**src/rtl/branch_update_sched_pkg.sv**
```systemverilog
// Shared types for the branch predictor update path:
// counters, update FIFO entries and the RMW state.
package lc3b_types;

   typedef logic [8:0] lc3b_offset9;
   typedef logic [1:0] bpred_cnt_t;

   typedef enum logic [1:0] {
      IDLE = 2'd0,
      RD   = 2'd1,
      WR   = 2'd2
   } bupd_state_t;

   typedef struct packed {
      lc3b_offset9 index;
      logic        taken;
   } bupd_entry_t;

   // 2-bit saturating counter step
   function automatic bpred_cnt_t bpred_next(
      input bpred_cnt_t c,
      input logic       taken
   );
      if (taken)
         return (c == 2'b11) ? c : c + 2'b01;
      return (c == 2'b00) ? c : c - 2'b01;
   endfunction

endpackage

```
**src/rtl/branch_update_sched_fifo.sv**
```systemverilog
// Small FIFO holding resolved branch updates until
// the shared BHT/PHT port is free.
module branch_update_fifo
   import lc3b_types::*;
#(
   parameter int DEPTH = 4
) (
   input  logic                   clk,
   input  logic                   reset_n,
   input  logic                   i_push,
   input  bupd_entry_t            i_data,
   input  logic                   i_pop,
   output bupd_entry_t            o_head,
   output logic [$clog2(DEPTH):0] o_count,
   output logic                   o_full,
   output logic                   o_empty
);

   localparam int AW = $clog2(DEPTH);
   localparam int CW = AW + 1;

   bupd_entry_t   r_mem [DEPTH];
   logic [AW-1:0] r_wptr;
   logic [AW-1:0] r_rptr;
   logic [CW-1:0] r_count;
   logic          w_push;
   logic          w_pop;

   assign o_full  = (r_count == CW'(DEPTH));
   assign o_empty = (r_count == '0);
   assign w_push  = i_push && !o_full;
   assign w_pop   = i_pop && !o_empty;
   assign o_head  = r_mem[r_rptr];
   assign o_count = r_count;

   always_ff @(posedge clk) begin
      if (w_push)
         r_mem[r_wptr] <= i_data;
   end

   always_ff @(posedge clk or negedge reset_n) begin
      if (!reset_n) begin
         r_wptr  <= '0;
         r_rptr  <= '0;
         r_count <= '0;
      end else begin
         if (w_push)
            r_wptr <= r_wptr + AW'(1);
         if (w_pop)
            r_rptr <= r_rptr + AW'(1);
         unique case ({w_push, w_pop})
            2'b10:   r_count <= r_count + CW'(1);
            2'b01:   r_count <= r_count - CW'(1);
            default: r_count <= r_count;
         endcase
      end
   end

endmodule

```
**src/rtl/branch_update_sched.sv**
```systemverilog
// Arbitrates the single BHT/PHT port between fetch
// lookups and buffered read-modify-write updates.
module branch_update_sched
   import lc3b_types::*;
#(
   parameter int FIFO_DEPTH   = 4,
   parameter int PHT_IDX_W    = 9,
   parameter int STARVE_LIMIT = 8
) (
   input  logic                 clk,
   input  logic                 reset_n,
   input  logic                 lookup_req,
   input  lc3b_offset9          lookup_index,
   output logic                 lookup_ack,
   output logic                 pred_valid,
   output logic                 pred_taken,
   input  logic                 upd_valid,
   input  lc3b_offset9          upd_index,
   input  logic                 upd_taken,
   output logic                 upd_ready,
   output lc3b_offset9          bht_index,
   output logic                 bht_load,
   output logic                 bht_branch_enable,
   input  logic [15:0]          bht_out,
   output logic [PHT_IDX_W-1:0] pht_index,
   output logic                 pht_we,
   output bpred_cnt_t           pht_wdata,
   input  bpred_cnt_t           pht_rdata
);

   localparam int CW = $clog2(FIFO_DEPTH) + 1;
   localparam int SW = $clog2(STARVE_LIMIT + 1);

   function automatic logic [PHT_IDX_W-1:0] pht_hash(
      input logic [15:0] hist,
      input lc3b_offset9 idx
   );
      return hist[PHT_IDX_W-1:0] ^ PHT_IDX_W'(idx);
   endfunction

   bupd_state_t          r_state;
   bupd_state_t          w_next;
   logic [SW-1:0]        r_starve;
   logic [PHT_IDX_W-1:0] r_pidx;
   bpred_cnt_t           r_cnt;
   logic                 r_pred_valid;
   logic                 r_pred_taken;
   bupd_entry_t          w_head;
   bupd_entry_t          w_in;
   logic [CW-1:0]        w_count;
   logic                 w_full;
   logic                 w_empty;
   logic                 w_fifo_ne;
   logic                 w_upd_pri;
   logic                 w_lk_win;
   logic                 w_push;
   logic                 w_pop;
   logic                 w_unused;

   assign w_unused   = ^bht_out[15:PHT_IDX_W];
   assign w_in       = '{index: upd_index, taken: upd_taken};
   assign upd_ready  = !w_full;
   assign w_push     = upd_valid && upd_ready;
   assign w_pop      = (r_state == WR);
   assign w_fifo_ne  = !w_empty;
   assign w_upd_pri  = w_fifo_ne && (r_starve == SW'(STARVE_LIMIT));
   assign w_lk_win   = lookup_req && !w_upd_pri && (r_state != WR);
   assign lookup_ack = w_lk_win;
   assign pred_valid = r_pred_valid;
   assign pred_taken = r_pred_taken;

   branch_update_fifo #(
      .DEPTH (FIFO_DEPTH)
   ) u_fifo (
      .clk     (clk),
      .reset_n (reset_n),
      .i_push  (w_push),
      .i_data  (w_in),
      .i_pop   (w_pop),
      .o_head  (w_head),
      .o_count (w_count),
      .o_full  (w_full),
      .o_empty (w_empty)
   );

   always_ff @(posedge clk or negedge reset_n) begin
      if (!reset_n)
         r_state <= IDLE;
      else
         r_state <= w_next;
   end

   always_comb begin
      w_next = r_state;
      unique case (r_state)
         IDLE: if (w_fifo_ne && !w_lk_win) w_next = RD;
         RD:   w_next = w_lk_win ? IDLE : WR;
         WR:   w_next = (w_count > CW'(1) && !lookup_req) ? RD : IDLE;
         default: w_next = IDLE;
      endcase
   end

   always_comb begin
      bht_index         = '0;
      bht_load          = 1'b0;
      bht_branch_enable = 1'b0;
      pht_index         = '0;
      pht_we            = 1'b0;
      pht_wdata         = 2'b00;
      if (w_lk_win) begin
         bht_index = lookup_index;
         pht_index = pht_hash(bht_out, lookup_index);
      end else begin
         unique case (r_state)
            RD: begin
               bht_index = w_head.index;
               pht_index = pht_hash(bht_out, w_head.index);
            end
            WR: begin
               bht_index         = w_head.index;
               bht_load          = 1'b1;
               bht_branch_enable = w_head.taken;
               pht_index         = r_pidx;
               pht_we            = 1'b1;
               pht_wdata         = bpred_next(r_cnt, w_head.taken);
            end
            default: ;
         endcase
      end
   end

   // starve count only grows while an update is actually waiting
   always_ff @(posedge clk or negedge reset_n) begin
      if (!reset_n) begin
         r_starve     <= '0;
         r_pidx       <= '0;
         r_cnt        <= 2'b00;
         r_pred_valid <= 1'b0;
         r_pred_taken <= 1'b0;
      end else begin
         if (r_state == RD && !w_lk_win) begin
            r_starve <= '0;
            r_pidx   <= pht_hash(bht_out, w_head.index);
            r_cnt    <= pht_rdata;
         end else if (w_lk_win && w_fifo_ne) begin
            r_starve <= r_starve + SW'(1);
         end
         r_pred_valid <= w_lk_win;
         r_pred_taken <= w_lk_win & pht_rdata[1];
      end
   end

endmodule

```
**config.mk**
```make
export PLATFORM = asap7
export DESIGN_NAME = branch_update_sched
export DESIGN_NICKNAME = d
export VERILOG_FILES = /design/src/rtl/branch_update_sched_pkg.sv /design/src/rtl/branch_update_sched_fifo.sv /design/src/rtl/branch_update_sched.sv
export SDC_FILE = /design/constraint.sdc
export NUM_CORES = 1
export LEC_CHECK = 0
export ABC_AREA = 1
export ABC_CLOCK_PERIOD_IN_PS = 550
export BUFFER_PORTS_ARGS = -buffer_cell BUFx3_ASAP7_75t_R
export CAP_MARGIN = 20
export CORE_MARGIN = 2.5
export CORE_UTILIZATION = 64
export CORNER = TC
export CTS_BUF_LIST = BUFx2_ASAP7_75t_R BUFx4_ASAP7_75t_R BUFx8_ASAP7_75t_R
export DETAILED_ROUTE_END_ITERATION = 7
export PLACE_DENSITY_LB_ADDON = 0.25
export SYNTH_ARGS = -nofsm -noshare
export SYNTH_HDL_FRONTEND = slang
export SYNTH_SLANG_ARGS = --single-unit
```
**constraint.sdc**
```tcl
# times in ps, capacitances in fF
create_clock -name clk -period 550 [get_ports clk]
set_clock_uncertainty 10 [all_clocks]
set_input_delay 55 -clock clk [delete_from_list [all_inputs] [get_ports clk]]
set_output_delay 55 -clock clk [all_outputs]
set_load 2 [all_outputs]
```
==> impl_metrics.yaml, run 1 <==
status:
  status: "completed"
route:
  ant_nets: 0
  wl_per_cell_um: 1.83
  vias: 3935
  drt_iter0_drc: 102
  wirelength_mm: 1.12
  wl_m2_um: 441
  remaining_drc_errors: 0
  routed-wl-m3_um: 522
  dr_wl_m4_um: 107
  drt-pass1-iter-count: 4
  viasPerCell: 6.46
sta:
  setup_tns_ps: 0
  post-route-min-period_ps: 486
  hold_viol: 0
  max_slew.worst_pin.slew_ps: 215
  rsz0062_at_grt: "no"
  drv_slew: 0
  setup_viol: 0
  min_period_over_period: 0.883
  holdWs_ps: 4.02
  max_freq_mhz: 2060
  maxSlewHeadroom: 0.330
pwr:
  swShare: 0.442
  p_clk_frac: 0.094
  p_seq_frac: 0.359
  power.internal_uw: 494
  cellPowerDensity_nw_per_um2: 13300
  comb_power_share: 0.547
  power.switching_uw: 391
  total_power_uw: 884
  ir_drop_v: 0.00405
  p_leak_uw: 0.0485
synth:
  synthCells: 451
  ys_seq_elements: 66
  netlist_area_um2: 57.9
  yosysWarnings: 1
  synth.area.top_cells: "DFFHQNx1 (20%), DFFASRHQNx1 (17%), NAND2x1 (8.3%)"
  synth_top_area_share: 0.201
  synth.yosys.seq_area_share: 0.371
  synth_cell_types: 30
  syn_area_per_cell_um2: 0.128
  synth_top_cell_by_area: "DFFHQNx1"
cells_and_area:
  area_growth_syn_to_layout_pct: 14.6
  final_cell_mix: "BUFx3 (60), NAND2x1 (55), NOR2x1 (52), INVx1 (50), AO21x1 (47)"
  nNetsFinal: 577
  diodes: 0
  finish.instance_area_um2: 66.4
  layout_commonest_cell: "BUFx3"
  drive_above_1_share: 0.281
floorplanning:
  dieArea_um2: 211
  core_um2: 86.8
  start_util: 0.668
  die_x_um: 14.5
  num_rows: 34
  fp.dieH_um: 14.5
  io_pins: 68
clock_network:
  root_buffer: "BUFx2"
  clk_pin_slew_worst_paths_ps: 41
  clockBufferDepth: 2
  ctsHoldBuffers: 14
  cts_resized: 0
  cts_sinks: 66
  cts_tree: "built"
  post-cts-setup-buffers: 0
  cts_inserted_buffers: 9
  clock_latency_ps: 65
  htree_levels: 3
global_route:
  overflow: 0
  grt_pass1_wl_mm: 1.81
  grt_pass1_vias: 3651
  track_usage: 0.0653
  grt_start_max_net_pins: 41
worst_setup_path:
  crit_fanout: 25
  end_kind: "output pin"
  cp-start-kind: "flop"
  cp.arrival_ps: 421
  worst-setup-path-type: "flop to output pin"
  cp.required_ps: 485
run:
  drv_cap: 0
placed_design:
  place_congestion: 0.565
  post-dp-hpwl_um: 838
  placed_cell_area_um2: 64.1
  port_buffers: 60
hold_path:
  hp-class: "input pin to flop"
metal layers:
metal  vias up  track usage  share of wire
M1        1599            -              -
M2        2070        0.151           0.40
M3         222        0.124           0.47
M4          44       0.0223          0.096
M5           0       0.0211          0.040
M6           0            0              0
M7           -            0              0
path summary, 6_finish.rpt:
path | startpoint | to | slack [ps] | cells past startpoint
setup / recovery | r_state[0] | pht_index[0] | 64 | 6
hold / removal | bht_out[7] | r_pidx[7] | 4 | 4
setup reg to reg | r_state[0] | u_fifo.o_count[0] | 158 | 5
hold reg to reg | u_fifo.r_mem[0][3] | u_fifo.r_mem[0][3] | 53 | 2
max in group asynchronous | reset_n | u_fifo.r_rptr[0] | 471 | 3
min in group asynchronous | reset_n | r_pidx[7] | 17 | 3
state kept, by name, indices dropped and copies added, names as in the netlist:
| name | cells |
|---|---|
| u_fifo.r_wptr | 2 |
| r_state | 2 |
| pred_taken | 1 |
| pred_valid | 1 |
| u_fifo.o_count | 3 |
| u_fifo.r_mem | 40 |
| u_fifo.r_rptr | 2 |
| r_pidx | 9 |
| r_cnt | 2 |
| r_starve | 4 |
through the flow:
step | utilization | instances | worst slack, ps
3_5_place_dp | 0.739 | 579 | 144
4_1_cts | 0.766 | 609 | 65.3
3_3_place_gp | 0.739 | 579 | 147
6_report | 0.766 | 609 | 64.2
2_1_floorplan | - | 476 | 231
5_1_grt | 0.766 | 609 | 44.5
cells by family (layout without fill, tap and decap cells):
kind of cell	after synthesis	in the layout	share of synthesized area
AO/OA/AOI/OAI	138	138	0.258
AND/OR/NAND/NOR	145	145	0.234
buffers and inverters	82	147	0.0828
other	1	26	0.000755
XOR/XNOR	19	19	0.0526
flip-flops	66	66	0.371
power by group through the flow:
stage / sequential (µW) / combinational [µW] / clock, µW
finish: 317 / 484 / 83.3
global route: 322 / 509 / 88.8
CTS: 318 / 486 / 83.2
detailed placement: 324 / 483 / 0
global placement: 323 / 476 / 0
floorplan: 304 / 438 / 0
cell usage after synthesis:
library cell	number
NAND2x2	6
AO21x1	47
AOI22x1	18
AND3x1	20
BUFx6f	4
OAI21x1	29
AND2x4	1
OA211x2	1
NAND2x1	55
DFFASRHQNx1	26
AOI21x1	23
BUFx3	5
INVx2	5
BUFx2	16
OR2x2	1
XOR2x2	18
NOR2x1	52
AND4x2	1
OR3x1	2
INVx4	1
NOR2x2	3
XNOR2x2	1
NAND3x2	1
INVx1	51
OA21x2	10
DFFHQNx1	40
NOR3x1	1
AO21x2	10
AND2x2	2
TIEHIx1	1
worst max-delay path: stages (launching register included):
cell and delay (ps):
DFFASRHQNx1 86, NAND2x2 72, INVx2 71, NOR2x2 54
AOI22x1 20, NAND2x1 21, BUFx3 22
area by class of cell:
| cell class | count | area [µm²] |
|---|---|---|
| multi-input cells | 302 | 31.6 |
| flip-flops and latches | 66 | 21.5 |
| fillers | 471 | 20.3 |
| repair buffers | 74 | 6.27 |
| inverters | 57 | 2.62 |
| well taps | 68 | 1.98 |
| tie cells | 26 | 1.14 |
| clock buffers | 9 | 0.656 |
| clock inverters | 7 | 0.656 |
(Power assumes the default switching activity.)
==> run 2, diff against run 1 <==
==> constraint.sdc (replaced) <==
# times in ps, capacitances in fF
create_clock -name clk -period 550 [get_ports clk]
set_clock_uncertainty 10 [all_clocks]
set_input_delay 55 -clock clk [delete_from_list [all_inputs] [get_ports clk]]
set_output_delay 55 -clock clk [all_outputs]
set_load 0.5 [all_outputs]
==> impl_metrics.yaml, run 2 (synthesis gave the netlist of run 1 again) <==
sta:
  rsz0062_at_grt: "no"
  max_freq_mhz: 2080
  max_slew.worst_pin.slew_ps: 223
  maxSlewHeadroom: 0.304
  min_period_over_period: 0.872
  drv_slew: 0
  hold_viol: 0
  post-route-min-period_ps: 480
  setup_tns_ps: 0
  finalWorstSetupSlack_ps: 70.2
  setup_viol: 0
placed_design:
  post-dp-hpwl_um: 841
  post-place-ws_ps: 149
  port_buffers: 60
  place_congestion: 0.564
floorplanning:
  num_rows: 34
  fp.dieH_um: 14.5
  io_pins: 68
  start_util: 0.668
  die_x_um: 14.5
  core_um2: 86.8
  dieArea_um2: 211
cells_and_area:
  drive_above_1_share: 0.282
  largestRegisters: "u_fifo.r_mem (40), r_pidx (9), r_starve (4)"
  area_growth_syn_to_layout_pct: 14.7
  nNetsFinal: 578
  max_flop_register: "u_fifo.r_mem"
  diodes: 0
  layout_commonest_cell: "BUFx3"
  final_cell_mix: "BUFx3 (60), NAND2x1 (55), NOR2x1 (52), INVx1 (50), AO21x1 (47)"
  largest_reg_flops: 40
run:
  drv_cap: 0
clock_network:
  root_buffer: "BUFx2"
  htree_levels: 3
  clk_pin_slew_worst_paths_ps: 37
  cts_resized: 0
  clock_latency_ps: 64
  post-cts-setup-buffers: 0
  cts_inserted_buffers: 9
  cts_tree: "built"
  clockBufferDepth: 2
  cts_sinks: 66
global_route:
  grt_pass1_vias: 3719
  track_usage: 0.0659
  grt_pass1_wl_mm: 1.83
  overflow: 0
  grt_start_max_net_pins: 41
worst_setup_path:
  crit_fanout: 25
  cp-start-kind: "flop"
  end_kind: "output pin"
  cp.arrival_ps: 415
  worst-setup-path-type: "flop to output pin"
  cp.required_ps: 485
pwr:
  ir_drop_v: 0.00386
  p_seq_frac: 0.365
  comb_power_share: 0.543
  p_clk_frac: 0.091
  cellPowerDensity_nw_per_um2: 13100
  swShare: 0.428
  power.internal_uw: 496
  p_leak_uw: 0.0484
  power.switching_uw: 372
route:
  remaining_drc_errors: 0
  ant_nets: 0
  wl_per_cell_um: 1.84
  drt_iter0_drc: 124
  drt-pass1-iter-count: 3
  vias: 3993
  viasPerCell: 6.55
  wirelength_mm: 1.12
hold_path:
  hp-class: "input pin to asynchronous set/reset pin"
status:
  status: "completed"
## run 2: path summary, 6_finish.rpt
path	from	to	slack, ps	cells past startpoint
setup / recovery	r_state[0]	pht_index[7]	70	6
hold / removal	reset_n	r_pidx[1]	4	3
setup reg to reg	r_state[0]	u_fifo.o_count[0]	159	5
hold reg to reg	u_fifo.r_mem[0][7]	u_fifo.r_mem[0][7]	54	2
max in group asynchronous	reset_n	r_state[1]	452	4
min in group clk	bht_out[7]	r_pidx[7]	7	4
## run 2: critical path, stage by stage, from the launching register on
cell,delay [ps]
DFFASRHQNx1,85
NAND2x2,73
INVx2,72
NOR2x2,55
AOI22x1,20
NAND2x1,20
BUFx3,19
## run 2: timing repair
action / in CTS / in global routing
endpoints found under the hold margin: 42 / 0
endpoints found under the setup margin: 0 / 0
hold buffers: 15 / 0
## run 2: stage by stage
step	cells	utilization	total power (µW)	instance area [µm²]	hold WS [ps]
floorplan	476	-	730	59.0	23.8
global placement	579	0.739	785	64.1	54.7
detailed placement	579	0.739	794	64.1	54.6
CTS	610	0.766	871	66.4	1.14
global route	610	0.766	904	66.4	0.369
finish	610	0.766	869	66.4	3.59
## run 2: power groups by stage
stage | registers [µW] | clock network, µW | logic (µW)
global route | 323 | 84.4 | 497
floorplan | 304 | 0 | 425
detailed placement | 324 | 0 | 470
global placement | 323 | 0 | 462
CTS | 318 | 79.9 | 473
finish | 317 | 79.4 | 472
## run 2: layer usage
layer  vias to the layer above  wire length [µm]  track usage
M3                         238               522        0.127
M6                           0                 0            0
M2                        2109               446        0.153
M5                           0                49       0.0215
M7                           -                 0            0
M4                          45               103       0.0189
M1                        1601                 -            -
## run 2: area by class of cell
cell class / instances / area, µm²
Sequential cell: 66 / 21.5
Tap cell: 68 / 1.98
Inverter: 57 / 2.62
Tie cell: 26 / 1.14
Fill cell: 488 / 20.3
Timing Repair Buffer: 75 / 6.34
Clock inverter: 6 / 0.423
Multi-Input combinational cell: 302 / 31.6
Clock buffer: 10 / 0.831
==> run 3, diff against run 2 <==
--- a/config.mk
+++ b/config.mk
@@ -9,6 +9,7 @@
 export ABC_CLOCK_PERIOD_IN_PS = 550
 export BUFFER_PORTS_ARGS = -buffer_cell BUFx3_ASAP7_75t_R
 export CAP_MARGIN = 20
+export CORE_ASPECT_RATIO = 1.1
 export CORE_MARGIN = 2.5
 export CORE_UTILIZATION = 64
 export CORNER = TC
==> impl_metrics.yaml, run 3 (synthesis gave the netlist of run 1 again) <==
cells_and_area:
  largestRegisters: "u_fifo.r_mem (40), r_pidx (9), r_starve (4)"
  fillCellCount: 490
  area_growth_syn_to_layout_pct: 15.1
  drive_above_1_share: 0.281
  fin_cells: 613
  largest_reg_flops: 40
  ff_latch_area_um2: 21.5
  diodes: 0
  max_flop_register: "u_fifo.r_mem"
  final_cell_mix: "BUFx3 (60), NAND2x1 (55), NOR2x1 (52), INVx1 (50), AO21x1 (47)"
  nNetsFinal: 577
  layout_commonest_cell: "BUFx3"
  finish.instance_area_um2: 66.7
  multiInputGateArea_um2: 31.6
global_route:
  overflow: 0
  grt_use_m3: 0.124
  top_usage_layer: "M2"
  grt_pass1_vias: 3709
  groute.layer.m2.usage: 0.150
  grt_pass1_wl_mm: 1.79
  grt_start_max_net_pins: 41
  track_usage: 0.0643
  grt_util_m4: 0.0170
floorplanning:
  num_rows: 36
  fp.dieH_um: 15.0
  start_util: 0.661
  io_pins: 68
  core_um2: 87.7
  die_x_um: 14.1
  dieArea_um2: 211
placed_design:
  port_buffers: 60
  post-dp-hpwl_um: 834
  post-place-ws_ps: 148
  place_congestion: 0.531
  dp.cells: 583
  placed_cell_area_um2: 64.2
worst_setup_path:
  slowest_delay_ps: 86
  r2r_slack_ps: 163
  cp.required_ps: 485
  r2r_end: "u_fifo.o_count[2]"
  critPathLaunch: "r_state[0]"
  cp.arrival_ps: 415
  path_delay_family: "simple AND/OR/NAND/NOR gates"
  slowest_stage: "DFFASRHQNx1"
  ff2ff_path_depth: 6
  worst-path-buf-inv: 2
  crit_fanout: 25
  worst-path-stages: 6
  end_kind: "output pin"
  r2r-start: "r_state[0]"
  cp-start-kind: "flop"
  worst-setup-path-type: "flop to output pin"
  cp_cell_sequence: "NAND2x2, INVx2, NOR2x2, AOI22x1, NAND2x1, BUFx3"
clock_network:
  clockBufferDepth: 2
  clk_pin_slew_worst_paths_ps: 40
  post-cts-setup-buffers: 0
  htree_levels: 3
  ctsHoldBuffers: 14
  root_buffer: "BUFx2"
  clock_latency_ps: 65
  cts_resized: 0
  cts_tree: "built"
  cts_sinks: 66
  cts_inserted_buffers: 9
sta:
  min_period_over_period: 0.873
  hold_viol: 0
  post-route-min-period_ps: 480
  drv_slew: 0
  max_freq_mhz: 2080
  finalWorstSetupSlack_ps: 70.1
  setup_tns_ps: 0
  rsz0062_at_grt: "no"
  max_slew.worst_pin.slew_ps: 226
  setup_viol: 0
  maxSlewHeadroom: 0.293
pwr:
  total_power_uw: 877
  ir_drop_v: 0.00419
  p_leak_uw: 0.0487
  cellPowerDensity_nw_per_um2: 13100
route:
  drt-pass1-iter-count: 3
  viasPerCell: 6.53
  vias: 4000
  dr_wl_m4_um: 96
  drt_iter0_drc: 80
  remaining_drc_errors: 0
  wirelength_mm: 1.11
  routed-wl-m3_um: 536
  wl_per_cell_um: 1.82
  ant_nets: 0
  wl_m2_um: 432
status:
  status: "completed"
hold_path:
  whs_endpoint: "r_pidx[8]"
  hp-class: "input pin to flop"
  hold_path.startpoint: "bht_out[8]"
  whs_path_depth: 4
run:
  drv_cap: 0
==> run 3: area by class of cell <==
cell class	count	share of cell area
Multi-Input combinational cell	302	0.474
Sequential cell	66	0.323
Clock inverter	6	0.00918
Clock buffer	10	0.0125
Tap cell	72	0.0315
Tie cell	26	0.0171
Timing Repair Buffer	74	0.0940
Inverter	57	0.0394
==> run 3: where the power goes <==
part           leakage [µW]  switching, µW  internal [µW]
Combinational        0.0335            256            215
Clock               0.00162           58.7           29.1
Sequential           0.0136           62.5            255
==> run 3: metal layers <==
metal	part of all wire	vias to the layer above
M7	0	-
M6	0	0
M5	0.042	0
M4	0.086	43
M3	0.48	233
M2	0.39	2125
M1	-	1599
==> run 3: how the worst max path moves through the flow <==
stage / to / slack [ps]
2_1_floorplan: pht_index[0] / 240
3_3_place_gp: pht_index[2] / 152
3_5_place_dp: pht_index[7] / 148
4_1_cts: pht_index[5] / 69
5_1_grt: pht_index[2] / 52
6_report: pht_index[3] / 70
==> run 3: worst register-to-register path: cells and delay by family, from the launching register on <==
family / cells / stage delay [ps]
AND/OR/NAND/NOR: 3 / 133
buffers and inverters: 1 / 73
flip-flops: 1 / 86
XOR/XNOR: 2 / 75
==> run 3: through the flow <==
step,hold WS (ps),util
floorplan,23.8,-
finish,4.79,0.761
global placement,54.7,0.733
global route,1.84,0.761
CTS,4.48,0.761
detailed placement,54.8,0.733
